--- src/rtl/fix_pkg.sv ---
// fix_pkg: constants, error codes and state encoding shared by the FIX receive path.
package fix_pkg;

  localparam logic [7:0] SOH      = 8'h01;
  localparam logic [7:0] ASCII_EQ = 8'h3D;
  localparam logic [7:0] ASCII_0  = 8'h30;
  localparam logic [7:0] ASCII_9  = 8'h39;

  // Tags are right-aligned ASCII, first character most significant.
  localparam logic [31:0] T_BEGINSTRING = 32'h0000_0038;
  localparam logic [31:0] T_BODYLENGTH  = 32'h0000_0039;
  localparam logic [31:0] T_CHECKSUM    = 32'h0000_3130;

  typedef enum logic [2:0] {
    E_NONE         = 3'd0,
    E_BAD_TAG_CHAR = 3'd1,
    E_TAG_OVF      = 3'd2,
    E_VAL_OVF      = 3'd3,
    E_EMPTY        = 3'd4,
    E_CHECKSUM     = 3'd5,
    E_BODYLEN      = 3'd6,
    E_CHK_FMT      = 3'd7
  } err_code_t;

  typedef enum logic [2:0] {
    S_IDLE  = 3'd0,
    S_TAG   = 3'd1,
    S_VAL   = 3'd2,
    S_EMIT  = 3'd3,
    S_DRAIN = 3'd4
  } state_t;

  function automatic logic is_digit(input logic [7:0] b);
    return (b >= ASCII_0) && (b <= ASCII_9);
  endfunction

endpackage

--- src/rtl/fix_ascii_to_bin.sv ---
// fix_ascii_to_bin: serial ASCII decimal accumulator; flags any non-digit seen since the last clear.
module fix_ascii_to_bin
  import fix_pkg::*;
(
  input  logic        clk,
  input  logic        rst,
  input  logic        clear,
  input  logic        digit_valid,
  input  logic [7:0]  digit,
  output logic [16:0] value,
  output logic        nondigit
);

  logic [7:0] digit_bin;

  always_comb digit_bin = digit - ASCII_0;

  always_ff @(posedge clk) begin
    if (rst || clear) begin
      value    <= 17'd0;
      nondigit <= 1'b0;
    end else if (digit_valid) begin
      if (is_digit(digit)) begin
        value <= value * 17'd10 + {9'd0, digit_bin};
      end else begin
        nondigit <= 1'b1;
      end
    end
  end

endmodule

--- src/rtl/fix_field_parser.sv ---
// fix_field_parser: splits a FIX byte stream into tag/value fields and verifies the CheckSum trailer.
// Define FIX_BODYLEN_CHECK_EN to also verify BodyLength (tag 9) against the counted body bytes.
module fix_field_parser
  import fix_pkg::*;
#(
  parameter int VALUE_WIDTH = 256,
  parameter int SIZE        = 64
) (
  input  logic                   clk,
  input  logic                   rst,
  input  logic [7:0]             rx_data_i,
  input  logic                   rx_valid_i,
  output logic                   rx_ready_o,
  output logic [31:0]            tag_o,
  output logic [4:0]             t_size_o,
  output logic [VALUE_WIDTH-1:0] val_o,
  output logic [SIZE-1:0]        v_size_o,
  output logic                   field_valid_o,
  input  logic                   field_ready_i,
  output logic                   last_o,
  output logic                   chk_ok_o,
  output logic                   err_valid_o,
  output logic [2:0]             err_code_o
);

  localparam int MAX_VLEN = VALUE_WIDTH / 8;

  state_t     state;
  logic       at_field_start;
  logic [7:0] sum;
  logic [7:0] sum_commit;

  logic       accept, is_soh, is_eq, msg_start, val_start, val_digit, tag_is_10;
  logic       last_fmt_ok, last_sum_ok, bodylen_bad;
  err_code_t  byte_err, last_err;
  logic [16:0] chk_value;
  logic        chk_nondigit;

  always_comb begin
    accept    = rx_valid_i && rx_ready_o;
    is_soh    = (rx_data_i == SOH);
    is_eq     = (rx_data_i == ASCII_EQ);
    msg_start = accept && (state == S_IDLE) && at_field_start && (rx_data_i == T_BEGINSTRING[7:0]);
    val_start = accept && (state == S_TAG) && is_eq;
    val_digit = accept && (state == S_VAL) && !is_soh;
    tag_is_10 = (t_size_o == 5'd2) && (tag_o == T_CHECKSUM);
  end

  // Per-byte framing errors; these abandon the field and drain to the next SOH.
  always_comb begin
    byte_err = E_NONE;
    if (accept && (state == S_TAG)) begin
      if (is_digit(rx_data_i)) begin
        byte_err = (t_size_o == 5'd4) ? E_TAG_OVF : E_NONE;
      end else if (is_eq) begin
        byte_err = (t_size_o == 5'd0) ? E_EMPTY : E_NONE;
      end else begin
        byte_err = E_BAD_TAG_CHAR;
      end
    end else if (accept && (state == S_VAL)) begin
      if (is_soh) begin
        byte_err = (v_size_o == {SIZE{1'b0}}) ? E_EMPTY : E_NONE;
      end else begin
        byte_err = (v_size_o == SIZE'(MAX_VLEN)) ? E_VAL_OVF : E_NONE;
      end
    end else begin
      byte_err = E_NONE;
    end
  end

  fix_ascii_to_bin u_chk_dec (
    .clk(clk), .rst(rst), .clear(val_start), .digit_valid(val_digit),
    .digit(rx_data_i), .value(chk_value), .nondigit(chk_nondigit)
  );

  // Trailer verdict, evaluated while the CheckSum field's SOH is accepted; sum_commit still covers the preceding SOH.
  always_comb begin
    last_fmt_ok = (v_size_o == SIZE'(3)) && !chk_nondigit;
    last_sum_ok = ((chk_value & 17'h000FF) == {9'd0, sum_commit});
    if (!last_fmt_ok) begin
      last_err = E_CHK_FMT;
    end else if (!last_sum_ok) begin
      last_err = E_CHECKSUM;
    end else if (bodylen_bad) begin
      last_err = E_BODYLEN;
    end else begin
      last_err = E_NONE;
    end
  end

`ifdef FIX_BODYLEN_CHECK_EN
  logic        tag_is_9, bl_active, bl_fmt_ok, bl_nondigit;
  logic [16:0] bl_dec_value, bl_value, bl_count, bl_commit;

  fix_ascii_to_bin u_bodylen_dec (
    .clk(clk), .rst(rst), .clear(val_start), .digit_valid(val_digit),
    .digit(rx_data_i), .value(bl_dec_value), .nondigit(bl_nondigit)
  );

  always_comb tag_is_9 = (t_size_o == 5'd1) && (tag_o == T_BODYLENGTH);

  // bl_commit counts from the byte after tag 9's SOH through the most recent SOH.
  always_ff @(posedge clk) begin
    if (rst || msg_start) begin
      bl_active <= 1'b0;
      bl_fmt_ok <= 1'b0;
      bl_value  <= 17'd0;
      bl_count  <= 17'd0;
      bl_commit <= 17'd0;
    end else if (accept && (state == S_VAL) && is_soh && tag_is_9) begin
      bl_active <= 1'b1;
      bl_fmt_ok <= (v_size_o <= SIZE'(5)) && !bl_nondigit;
      bl_value  <= bl_dec_value;
      bl_count  <= 17'd0;
    end else if (accept && bl_active) begin
      bl_count <= bl_count + 17'd1;
      if (is_soh) begin
        bl_commit <= bl_count + 17'd1;
      end
    end
  end

  always_comb bodylen_bad = bl_active && (!bl_fmt_ok || (bl_value != bl_commit));
`else
  always_comb bodylen_bad = 1'b0;
`endif

  always_ff @(posedge clk) begin
    if (rst) begin
      state          <= S_IDLE;
      at_field_start <= 1'b1;
      sum            <= 8'd0;
      sum_commit     <= 8'd0;
      rx_ready_o     <= 1'b1;
      tag_o          <= 32'd0;
      t_size_o       <= 5'd0;
      val_o          <= {VALUE_WIDTH{1'b0}};
      v_size_o       <= {SIZE{1'b0}};
      field_valid_o  <= 1'b0;
      last_o         <= 1'b0;
      chk_ok_o       <= 1'b0;
      err_valid_o    <= 1'b0;
      err_code_o     <= 3'd0;
    end else begin
      err_valid_o <= 1'b0;
      if (accept) begin
        at_field_start <= is_soh;
        sum            <= sum + rx_data_i;
      end
      if (byte_err != E_NONE) begin
        err_valid_o <= 1'b1;
        err_code_o  <= byte_err;
        state       <= is_soh ? S_IDLE : S_DRAIN;
      end else begin
        case (state)
          S_IDLE: begin
            if (msg_start) begin
              state    <= S_TAG;
              sum      <= rx_data_i;
              tag_o    <= {24'd0, rx_data_i};
              t_size_o <= 5'd1;
            end
          end
          S_TAG: begin
            if (accept) begin
              if (is_eq) begin
                state    <= S_VAL;
                val_o    <= {VALUE_WIDTH{1'b0}};
                v_size_o <= {SIZE{1'b0}};
              end else begin
                tag_o    <= {tag_o[23:0], rx_data_i};
                t_size_o <= t_size_o + 5'd1;
              end
            end
          end
          S_VAL: begin
            if (accept) begin
              if (is_soh) begin
                state         <= S_EMIT;
                rx_ready_o    <= 1'b0;
                field_valid_o <= 1'b1;
                last_o        <= tag_is_10;
                sum_commit    <= sum + rx_data_i;
                if (tag_is_10) begin
                  chk_ok_o    <= last_fmt_ok && last_sum_ok;
                  err_valid_o <= (last_err != E_NONE);
                  err_code_o  <= last_err;
                end
              end else begin
                val_o    <= {val_o[VALUE_WIDTH-9:0], rx_data_i};
                v_size_o <= v_size_o + SIZE'(1);
              end
            end
          end
          S_EMIT: begin
            if (field_ready_i) begin
              state         <= last_o ? S_IDLE : S_TAG;
              rx_ready_o    <= 1'b1;
              field_valid_o <= 1'b0;
              last_o        <= 1'b0;
              chk_ok_o      <= 1'b0;
              tag_o         <= 32'd0;
              t_size_o      <= 5'd0;
            end
          end
          S_DRAIN: begin
            if (accept && is_soh) begin
              state <= S_IDLE;
            end
          end
          default: state <= S_IDLE;
        endcase
      end
    end
  end

endmodule

--- config.mk ---
export PLATFORM = ihp-sg13g2
export DESIGN_NAME = fix_field_parser
export DESIGN_NICKNAME = d
export VERILOG_FILES = /design/src/rtl/fix_pkg.sv /design/src/rtl/fix_ascii_to_bin.sv /design/src/rtl/fix_field_parser.sv
export SDC_FILE = /design/constraint.sdc
export NUM_CORES = 1
export LEC_CHECK = 0
export ABC_CLOCK_PERIOD_IN_PS = 2000
export BUFFER_PORTS_ARGS = -buffer_cell sg13g2_buf_4
export CAP_MARGIN = 25
export CORE_MARGIN = 30
export CORE_UTILIZATION = 45
export CTS_CLUSTER_DIAMETER = 200
export DETAILED_ROUTE_END_ITERATION = 12
export PLACE_DENSITY = 0.69
export SLEW_MARGIN = 20
export SYNTH_ARGS = -nofsm -noshare
export SYNTH_HDL_FRONTEND = slang
export SYNTH_HIERARCHICAL = 1
export SYNTH_SLANG_ARGS = --single-unit
--- constraint.sdc ---
create_clock -name clk -period 2 [get_ports clk]
set_input_delay 0.2 -clock clk [delete_from_list [all_inputs] [get_ports clk]]
set_output_delay 0.2 -clock clk [all_outputs]
set_load 0.01 [all_outputs]
# Word level (Yosys, flattened, before mapping)
# Index checks and enable logic that the tools add are counted.
# classes
bitwise_logic	2
n_addsub	5
mul	1
n_div	0
eq_ne	29
shift	0
muxes	71
order_cmp	2
reduce_logical	37
# op_table
op	n
$mux 256	4
$pmux 256 s2	1
$mux 64	4
$mux 32	4
$pmux 64 s2	1
$pmux 32 s3	1
$mux 3	23
$add 64x1->64 const B	1
$eq 64x2->1 const B	1
$eq 64x6->1 const B	1
$logic_not 64->1	1
$eq 32x14->1 const B	1
$mux 8	4
$mux 5	4
$ne 2x2->1 const B	9
$reduce_and 6->1	3
$add 17x8->17	1
$mul 17x3->16 const B	1
$mux 1	17
$eq 8x6->1 const B	2
$ne 3x2->1 const B	5
$pmux 3 s5	1
$pmux 5 s3	1
$logic_and 1x1->1	13
other kinds (26)	43
# word_totals
n_memories	0
ramBits	0
romBits	0
out_inout_bits	365
latchBits	0
word_cells	163
regBits	403

# Longest topological paths before layout
# Gate-level depths: netlist (run 1).
# logic_depth
depth_word	9
depth_mapped	17
ltp_nobuf	10

# Modules after synthesis
# Netlist (run 1), hierarchy kept.
# by_module_without_submodules
mod	area_per_inst_um2	instances	cells_each
fix_field_parser	34928.8	1	2137
fix_ascii_to_bin	4642.9	1	380

# Worst setup path after synthesis (run 1)
# OpenSTA, ideal clock, no wires.
# synth_path
path_kind	register to register
startpoint	register u_chk_dec.value[3]
endpoint	register u_chk_dec.value[16]
setup_ns	0.123
arrival_time_ns	1.847
stages_incl_launch_ff	16
n_path_buf	4
slack_ns	0.030
synth_period_minus_slack_ns	1.970
path_cell_list	dfrbpq_1 > buf_16 > buf_16 > nand2b_1 > a221oi_1 > buf_4 > nor2b_1 > or4_1 > buf_2 > a221oi_1 > a221oi_1 > o21ai_1 > xor2_1 > a221oi_1 > xnor2_1 > a21oi_2
# synth_via
elab_chain_len	2
# synth_lines
item	line	text
start, declared	fix_ascii_to_bin.sv:10	output logic [16:0] value,
start signal, assigned	fix_ascii_to_bin.sv:24	value <= value * 17'd10 + {9'd0, digit_bin};
$mul 17x3->16	fix_ascii_to_bin.sv:24	
$add 17x8->17	fix_ascii_to_bin.sv:24	
# No other way between the ends.
# A chain may end at the register's enable or synchronous reset.

# Worst setup path in the final report (run 1)
# layout_path
startpoint	register v_size_o[7]
endpoint	register val_o[136]
# layout_via
elab_chain_len	8
word_cells_on_any_way	10
classes_between	eq/ne: 1; mux: 5; bitwise: 1; reduce/logical: 3
# layout_lines
item	line	text
start, declared	fix_field_parser.sv:17	output logic [SIZE-1:0] v_size_o,
start signal, assigned	fix_field_parser.sv:138	v_size_o <= {SIZE{1'b0}};
start signal, assigned	fix_field_parser.sv:169	v_size_o <= {SIZE{1'b0}};
start signal, assigned	fix_field_parser.sv:191	v_size_o <= v_size_o + SIZE'(1);
$eq 64x6->1 or $logic_not 64->1 (tied branches)	fix_field_parser.sv:64, fix_field_parser.sv:62	
$mux 2 or $mux 3 (tied branches)	fix_field_parser.sv:64, fix_field_parser.sv:62	
$mux 3 (*)	fix_field_parser.sv:61	if (is_soh) begin
$mux 3 (*)	fix_field_parser.sv:60	end else if (accept && (state == S_VAL)) begin
$mux 3 (*)	fix_field_parser.sv:52	if (accept && (state == S_TAG)) begin
$reduce_bool 3->1 (*)	fix_field_parser.sv:150	if (byte_err != E_NONE) begin
$not 1->1 (no line) (*)	-	
$reduce_and 6->1 (no line) (*)	-	
end signal, assigned	fix_field_parser.sv:137	val_o <= {VALUE_WIDTH{1'b0}};
end signal, assigned	fix_field_parser.sv:168	val_o <= {VALUE_WIDTH{1'b0}};
end signal, assigned	fix_field_parser.sv:190	val_o <= {val_o[VALUE_WIDTH-9:0], rx_data_i};
end, declared	fix_field_parser.sv:16	output logic [VALUE_WIDTH-1:0] val_o,
# Every way passes the cells marked *; elsewhere a longest branch is shown, timed or not.

==> results of run 1 <==
-- placed cells by master, fill, tap and decap left out, types with 43 or more instances in the layout --
master / count
buf_16: 99
or3_1: 43
a21oi_2: 114
dfrbpq_1: 393
buf_4: 403
nand2_1: 233
a21oi_1: 280
buf_8: 69
buf_1: 243
nor2_1: 60
buf_2: 46
tiehi: 394
nand2_2: 132
nand3_1: 298
o21ai_1: 100
-- worst max-delay path by stage --
stage	start	end	slack (ns)	depth (start not counted)
global route	v_size_o[32]	val_o[136]	-0.09	14
finish	v_size_o[7]	val_o[136]	0.006	13
global placement	v_size_o[7]	v_size_o[36]	-0.08	13
floorplan	v_size_o[14]	v_size_o[47]	0.08	13
detailed placement	v_size_o[7]	val_o[53]	-0.18	15
CTS	v_size_o[29]	val_o[77]	0.01	17
-- power breakdown --
group	internal (mW)	total, mW	switching (mW)
logic	0.186	0.556	0.370
clock network	4.79	7.20	2.40
registers	10.7	10.7	0.0265
total	15.7	18.5	2.80
-- layer usage --
| layer | wire [microns] | share of wire [%] |
|---|---|---|
| Metal5 | 1 | 0.0010 |
| Metal4 | 2840 | 2.9 |
| Metal3 | 43900 | 45 |
| Metal2 | 51100 | 52 |
-- cell type report --
| type | count | area (sq um) | share of cell area (%) |
|---|---|---|---|
| flip-flops and latches | 394 | 19300 | 36.9 |
| inverters | 44 | 243 | 0.465 |
| tie cells | 394 | 2860 | 5.47 |
| repair buffers | 794 | 11200 | 21.4 |
| clock buffers | 66 | 2990 | 5.73 |
| multi-input cells | 1562 | 15700 | 30.0 |
-- state kept, by name, indices dropped and copies added, names as in the netlist, 3 cells and up --
register	count
v_size_o	64
u_chk_dec/value	8
err_code_o	3
sum	8
sum_commit	8
state	3
tag_o	32
val_o	256
t_size_o	5
-- what timing repair did --
| item | in CTS | in global routing |
|---|---|---|
| pin swaps | 3 | 96 |
| setup buffers | 2 | 20 |
| setup endpoints to repair | 333 | 354 |
| resized for setup | 10 | 418 |
-- per-stage QoR --
step / TNS, ns / util, % / worst slack, ns
floorplan: 0 / - / 0.0837
global placement: -4.79 / 57.1 / -0.0798
detailed placement: -12.70 / 57.1 / -0.181
CTS: 0 / 61.0 / 0.0135
global route: -9.09 / 64.4 / -0.0943
finish: 0 / 64.4 / 0.00602
-- worst reg2reg max path: cells and delay by family, from the launching register on --
kind	cells	stage delay, ns
DFF	1	0.23
AOI/OAI and AO/OA	1	0.07
and+or+nand+nor	7	1.06
buffers and inverters	5	0.50
==> results.toml, run 1 <==
[run_status]
status = "finished clean"

[detailed_routing]
wl_per_cell_microns = 30.1
via_count = 19200
vias_per_cell = 5.89
routed_wl_microns = 97900
dr.pass1.iters = 5
drt-initial-drc-count = 1083
drc = 0
postRouteAntennaNets = 0

[sta]
hold_slack_ns = 0.0990
post-route-min-period_ns = 1.99
fmax_mhz = 502
slew_violations = 0
worst_pin_slew_ns = 0.454
min_period_over_period_pct = 99.7
final-setup-viol-count = 0
hold_viol = 0
slew_headroom_pct = 81.9
fanout_violations = 0
clock_skew_ns = 0.00996
rsz0062_at_grt = "yes"

[pwr]
power_mw = 18.5
vdd_ir_drop_max_mv = 7.78
p_per_area_mw_per_mm2 = 354
total_leakage_power_nw = 2250

[grt]
grt-busiest-layer = "Metal2"
antenna_found_initial = 0
grt_pass1_vias = 18900
grt_max_degree = 9
use_metal2_pct = 24.0
use_metal4_pct = 0.122
grt_pass1_wl_microns = 141000
grt_usage_pct = 9.93
grt_overflow_total = 0
metal3_usage_pct = 16.4

[setup_path]
crit_type = "reg -> reg"
r2r-end = "val_o[136]"
r2r.worst_path.cells = 13
crit_fanout = 8
path_delay_family = "simple AND/OR/NAND/NOR gates"
cp_common_cell = "buf_16"
critPathCaptureType = "flop"
r2r_start = "v_size_o[7]"
critical-path-slowest-cell = "dfrbpq_1"
r2r_setup_slack_ns = 0.006
cp_slowest_stage_delay_ns = 0.23
arrival_ns = 2.15
cp-start-kind = "flop"
worst_ep_required_time_ns = 2.15
cp_cell_sequence = "nor4_2 -> nand4_1 -> nor3_2 -> buf_8 -> nand4_1 -> and2_1 -> nand3_1 -> buf_8 -> buf_16 -> buf_16 -> buf_16 -> nand2_2 -> a21oi_2"
critPathBufInv = 5

[finish]
syn2layout_area_growth_pct = 41.4
layout-drive-gt1-share_pct = 27.5
finalNonFillerCells = 3254
nFillCells = 3868
diodes = 0
final_cell_area_sq_mm = 0.0522
finalNetCount = 3261

[worst_hold_path]
min_path_cells = 2
hp-start = "rst"
hp-class = "in -> reg"
holdPathEnd = "v_size_o[0]"

[clock_network]
htree_levels = 3
clock_latency_ns = 0.29
cts_inserted_buffers = 59
clk_pin_slew_ns = 0.02
cts_hold_buf = 0
clk_path_buf_depth = 3
cts_tree = "built"
cts-root-buf = "buf_16"
cts_sinks = 394

[placement]
hpwl_microns = 77300
port_buffers = 376
dp.cells = 3170
gp_congestion = 0.596
dpl-instance-area_sq_mm = 0.0463

[logic_synthesis]
avgSynthCellArea_sq_um = 16.1
yosysWarningCount = 4
syn_inst = 2291
synthesis.area_sq_mm = 0.0369

[die]
initial_core_util_pct = 45.6
taps = 0
ios = 377
dieArea_sq_mm = 0.120
dieWidth_microns = 347
core_area_sq_mm = 0.0811
die_h_microns = 347
core.rowCount = 75

[run]
maxCapViolations = 0
Power figures use the tool's default switching activity.
==> run 2, diff against run 1 <==
Settings changed: CORE_UTILIZATION 45 to 30, PLACE_DENSITY 0.69 to default.
==> results.toml, run 2 (synthesis gave the netlist of run 1 again) <==
[run_status]
status = "finished clean"

[sta]
setup_slack_ns = 0.0583
fin_tns_setup_ns = 0
final-setup-viol-count = 0
hold_viol = 0
rsz0062_at_grt = "yes"
clock_skew_ns = 0.00819
post-route-min-period_ns = 1.94
slew_headroom_pct = 81.0
worst_pin_slew_ns = 0.476
slew_violations = 0
min_period_over_period_pct = 97.1
fanout_violations = 0
fmax_mhz = 515

[clock_network]
cts_sinks = 394
cts_inserted_buffers = 59
clk_pin_slew_ns = 0.03
cts_hold_buf = 0
cts_tree = "built"
clock_latency_ns = 0.29
htree_levels = 3
cts-root-buf = "buf_16"
clk_path_buf_depth = 3

[grt]
grt_pass1_wl_microns = 147000
grt_pass1_vias = 18900
grt_overflow_total = 0
antenna_found_initial = 0
grt_max_degree = 9
grt_usage_pct = 7.47

[die]
core_area_sq_mm = 0.122
initial_core_util_pct = 30.3
core.rowCount = 92
dieArea_sq_mm = 0.169
taps = 0
dieWidth_microns = 411
ios = 377
die_h_microns = 411

[worst_hold_path]
hp-class = "in -> reg"
hp-start = "rx_data_i[0]"
holdPathEnd = "u_chk_dec/value[0]"
min_path_cells = 4

[pwr]
p_per_area_mw_per_mm2 = 352
power_mw = 18.6
vdd_ir_drop_max_mv = 6.35
total_leakage_power_nw = 4700

[finish]
syn2layout_area_growth_pct = 43.3
regMostFlops = "val_o"
final_cell_mix = "buf_4, tiehi, dfrbpq_1"
reg_top3 = "val_o: 256 flops, v_size_o: 64 flops, tag_o: 32 flops"
diodes = 0
largest_reg_flops = 256
finalNetCount = 3316
final_common_cell = "buf_4"
layout-drive-gt1-share_pct = 27.3

[detailed_routing]
dr.pass1.iters = 5
routed_wl_microns = 102000
drt-initial-drc-count = 987
postRouteAntennaNets = 0
via_count = 18900
wl_per_cell_microns = 30.7
vias_per_cell = 5.70
drc = 0

[run]
maxCapViolations = 0

[setup_path]
arrival_ns = 2.12
r2r-end = "v_size_o[24]"
r2r_start = "v_size_o[11]"
crit_fanout = 8
critPathCaptureType = "flop"
cp-start-kind = "flop"
worst_ep_required_time_ns = 2.17
r2r_setup_slack_ns = 0.06
r2r.worst_path.cells = 14
crit_type = "reg -> reg"

[placement]
gp_congestion = 0.572
pre_cts_slack_ns = -0.231
hpwl_microns = 81200
port_buffers = 376
==> run 2: cell types whose count changed in the layout (fill, tap and decap cells not counted), sizes merged <==
cell	delta
buf	+55
==> run 2: layout make-up <==
type | instances | area, sq um
multi-input cells | 1562 | 15600
flip-flops and latches | 394 | 19300
inverters | 44 | 243
tie cells | 394 | 2860
clock buffers | 66 | 2990
repair buffers | 849 | 12000
fillers | 7343 | 68900
==> run 2: metrics by stage <==
step,cells,hold WS (ns),utilization [%],area [sq um]
after global placement,3215,0.273,38.5,46900
after global routing,3309,0.134,43.5,52900
after CTS,3287,0.133,41.0,50000
after floorplan,2683,0.262,-,39800
after detailed placement,3216,0.277,38.5,46900
final,3309,0.180,43.5,52900
==> run 2: how the worst max path moves through the flow <==
stage	depth (start not counted)	startpoint	end	slack, ns
detailed placement	14	rx_data_i[7]	val_o[82]	-0.23
global placement	14	rx_data_i[7]	val_o[81]	-0.20
global route	14	v_size_o[11]	val_o[239]	-0.09
finish	14	v_size_o[11]	v_size_o[24]	0.06
floorplan	13	v_size_o[14]	v_size_o[47]	0.08
CTS	15	v_size_o[6]	val_o[60]	-0.008
==> run 2: what timing repair did <==
action                                  in CTS  in global routing
gates resized for setup                     10                393
pin swaps                                    9                 89
setup buffers                                5                 25
endpoints found under the setup margin     287                372
endpoints found under the hold margin        0                  0
==> run 2: report_power, final <==
part | internal (mW) | switching [mW] | total (mW)
clock network | 4.79 | 2.49 | 7.28
logic | 0.232 | 0.383 | 0.615
registers | 10.7 | 0.0247 | 10.7
==> run 2: metal layers <==
layer | global-route usage (%) | vias up | routed length, microns
Metal5 | 0 | - | 7
Metal4 | 0.0196 | 4 | 1890
Metal3 | 11.8 | 319 | 44200
Metal2 | 18.7 | 8702 | 55600
Metal1 | - | 9849 | -
==> run 2: critical path, cell delays in order (launching register included) <==
cell and delay (ns):
dfrbpq_2 0.19, nor4_2 0.17, nand4_1 0.17, buf_2 0.12
nor3_2 0.14, buf_8 0.12, nand4_1 0.13, buf_2 0.12
nand2_2 0.05, buf_8 0.09, nor4_2 0.06, buf_1 0.09
buf_4 0.10, nor3_1 0.14, mux2_1 0.14
==> run 3, diff against run 2 <==
Settings changed: CORE_UTILIZATION 30 to 52, PLACE_DENSITY from default to 0.79.
==> results.toml, run 3 (synthesis gave the netlist of run 1 again) <==
[run_status]
status = "finished clean"

[pwr]
power.switching_mw = 2.76
sw_frac_of_total_pct = 15.3
vdd_ir_drop_max_mv = 6.47
clockPowerShare_pct = 37.6
seq_power_share_pct = 59.3
total_leakage_power_nw = 1670
combPwrFrac_pct = 3.0
p_int_mw = 15.3
p_per_area_mw_per_mm2 = 360

[detailed_routing]
drc = 0
routed_wl_microns = 98400
drt-initial-drc-count = 1344
vias_per_cell = 6.12
wl_per_cell_microns = 30.3
dr.pass1.iters = 5
postRouteAntennaNets = 0
via_count = 19900

[die]
initial_core_util_pct = 52.5
die_h_microns = 327
dieArea_sq_mm = 0.107
core.rowCount = 70
dieWidth_microns = 327
core_area_sq_mm = 0.0704
ios = 377
taps = 0

[worst_hold_path]
min_path_cells = 4
hp-class = "in -> reg"

[clock_network]
cts-root-buf = "buf_8"
cts_inserted_buffers = 59
cts_tree = "built"
clk_path_buf_depth = 3
clk_pin_slew_ns = 0.03
clock_latency_ns = 0.36
cts_sinks = 394
htree_levels = 3
cts_hold_buf = 0

[sta]
clock_skew_ns = 0.0165
worst_pin_slew_ns = 0.401
fanout_violations = 0
slew_violations = 0
final-setup-viol-count = 0
fmax_mhz = 505
hold_viol = 0
post-route-min-period_ns = 1.98
slew_headroom_pct = 84.0
rsz0062_at_grt = "yes"
min_period_over_period_pct = 99.0

[grt]
grt_pass1_wl_microns = 143000
grt_pass1_vias = 19200
antenna_found_initial = 0
grt_usage_pct = 11.3
grt_overflow_total = 0
grt_max_degree = 9

[placement]
dpl-instance-area_sq_mm = 0.0459
gp_congestion = 0.600
port_buffers = 376
dp.cells = 3165
hpwl_microns = 77100

[setup_path]
cp-start-kind = "flop"
crit_fanout = 8
arrival_ns = 2.20
r2r.worst_path.cells = 10
crit_type = "reg -> reg"
critPathCaptureType = "flop"
worst_ep_required_time_ns = 2.22

[finish]
reg_top3 = "val_o: 256 flops, v_size_o: 64 flops, tag_o: 32 flops"
largest_reg_flops = 256
layout-drive-gt1-share_pct = 21.5
final_cell_mix = "buf_4, tiehi, dfrbpq_1"
finalNetCount = 3259
regMostFlops = "val_o"
final_common_cell = "buf_4"
syn2layout_area_growth_pct = 35.9
finalNonFillerCells = 3252
final_cell_area_sq_mm = 0.0502
diodes = 0

[run]
maxCapViolations = 0
## run 3: changes by cell type in the layout (fill, tap and decap cells not counted), moves of 12 or more
cell	delta
buf_1	-12
a21oi_1	+74
buf_16	-36
nand2_2	-76
nand2_1	+76
buf_8	-14
a21oi_2	-74
## run 3: final cells by class
cell class / count / area [sq um]
clock buffers: 66 / 2800
fillers: 3081 / 20100
inverters: 44 / 243
multi-input cells: 1562 / 14900
flip-flops and latches: 394 / 19300
tie cells: 394 / 2860
repair buffers: 792 / 10100
## run 3: power groups by stage
stage          clock (mW)  sequential, mW  combinational (mW)
2_1_floorplan           0            10.8               0.371
3_3_place_gp            0            10.8               0.474
3_5_place_dp            0            10.8               0.489
4_1_cts              6.82            10.7               0.492
5_1_grt              7.09            10.7               0.607
6_report             6.81            10.7               0.552
## run 3: final timing paths
| path | from | to | slack, ns |
|---|---|---|---|
| setup / recovery | v_size_o[29] | v_size_o[56] | 0.02 |
| hold / removal | rx_data_i[0] | sum[0] | 0.11 |
| setup reg to reg | v_size_o[29] | v_size_o[56] | 0.02 |
| hold reg to reg | u_chk_dec/nondigit | u_chk_dec/nondigit | 0.29 |
## run 3: per-stage QoR
stage | TNS [ns] | setup WS (ns) | hold WS, ns | power, mW | util, %
3_3_place_gp | -10.02 | -0.0803 | 0.275 | 11.3 | 65.2
2_1_floorplan | 0 | 0.0837 | 0.262 | 11.2 | -
4_1_cts | 0 | 0.00464 | 0.0866 | 18.0 | 69.4
3_5_place_dp | -15.36 | -0.212 | 0.278 | 11.3 | 65.3
5_1_grt | -13.75 | -0.104 | 0.0896 | 18.4 | 71.4
6_report | 0 | 0.0196 | 0.114 | 18.1 | 71.4
## run 3: critical path: stages, from the launching register on
cell	delay (ns)
dfrbpq_1	0.19
buf_1	0.13
nand4_1	0.21
nor3_2	0.14
and4_1	0.27
and3_2	0.17
and2_1	0.10
nand4_1	0.19
buf_2	0.18
or3_1	0.16
a21oi_1	0.10
## run 3: routing by layer
layer	vias up	global-route usage, %	share of wire, %	wire length [microns]
Metal5	-	0	0.066	65
Metal3	830	17.8	43	42500
Metal2	9352	28.3	52	50800
Metal4	13	0.281	5.1	5000
Metal1	9716	-	-	-
## run 3: timing repair
action | 4_1_cts | 5_1_grt
endpoints found under the setup margin | 344 | 358
pin swaps | 4 | 48
setup buffers | 5 | 20
resized for setup | 11 | 209
hold endpoints to repair | 0 | 0
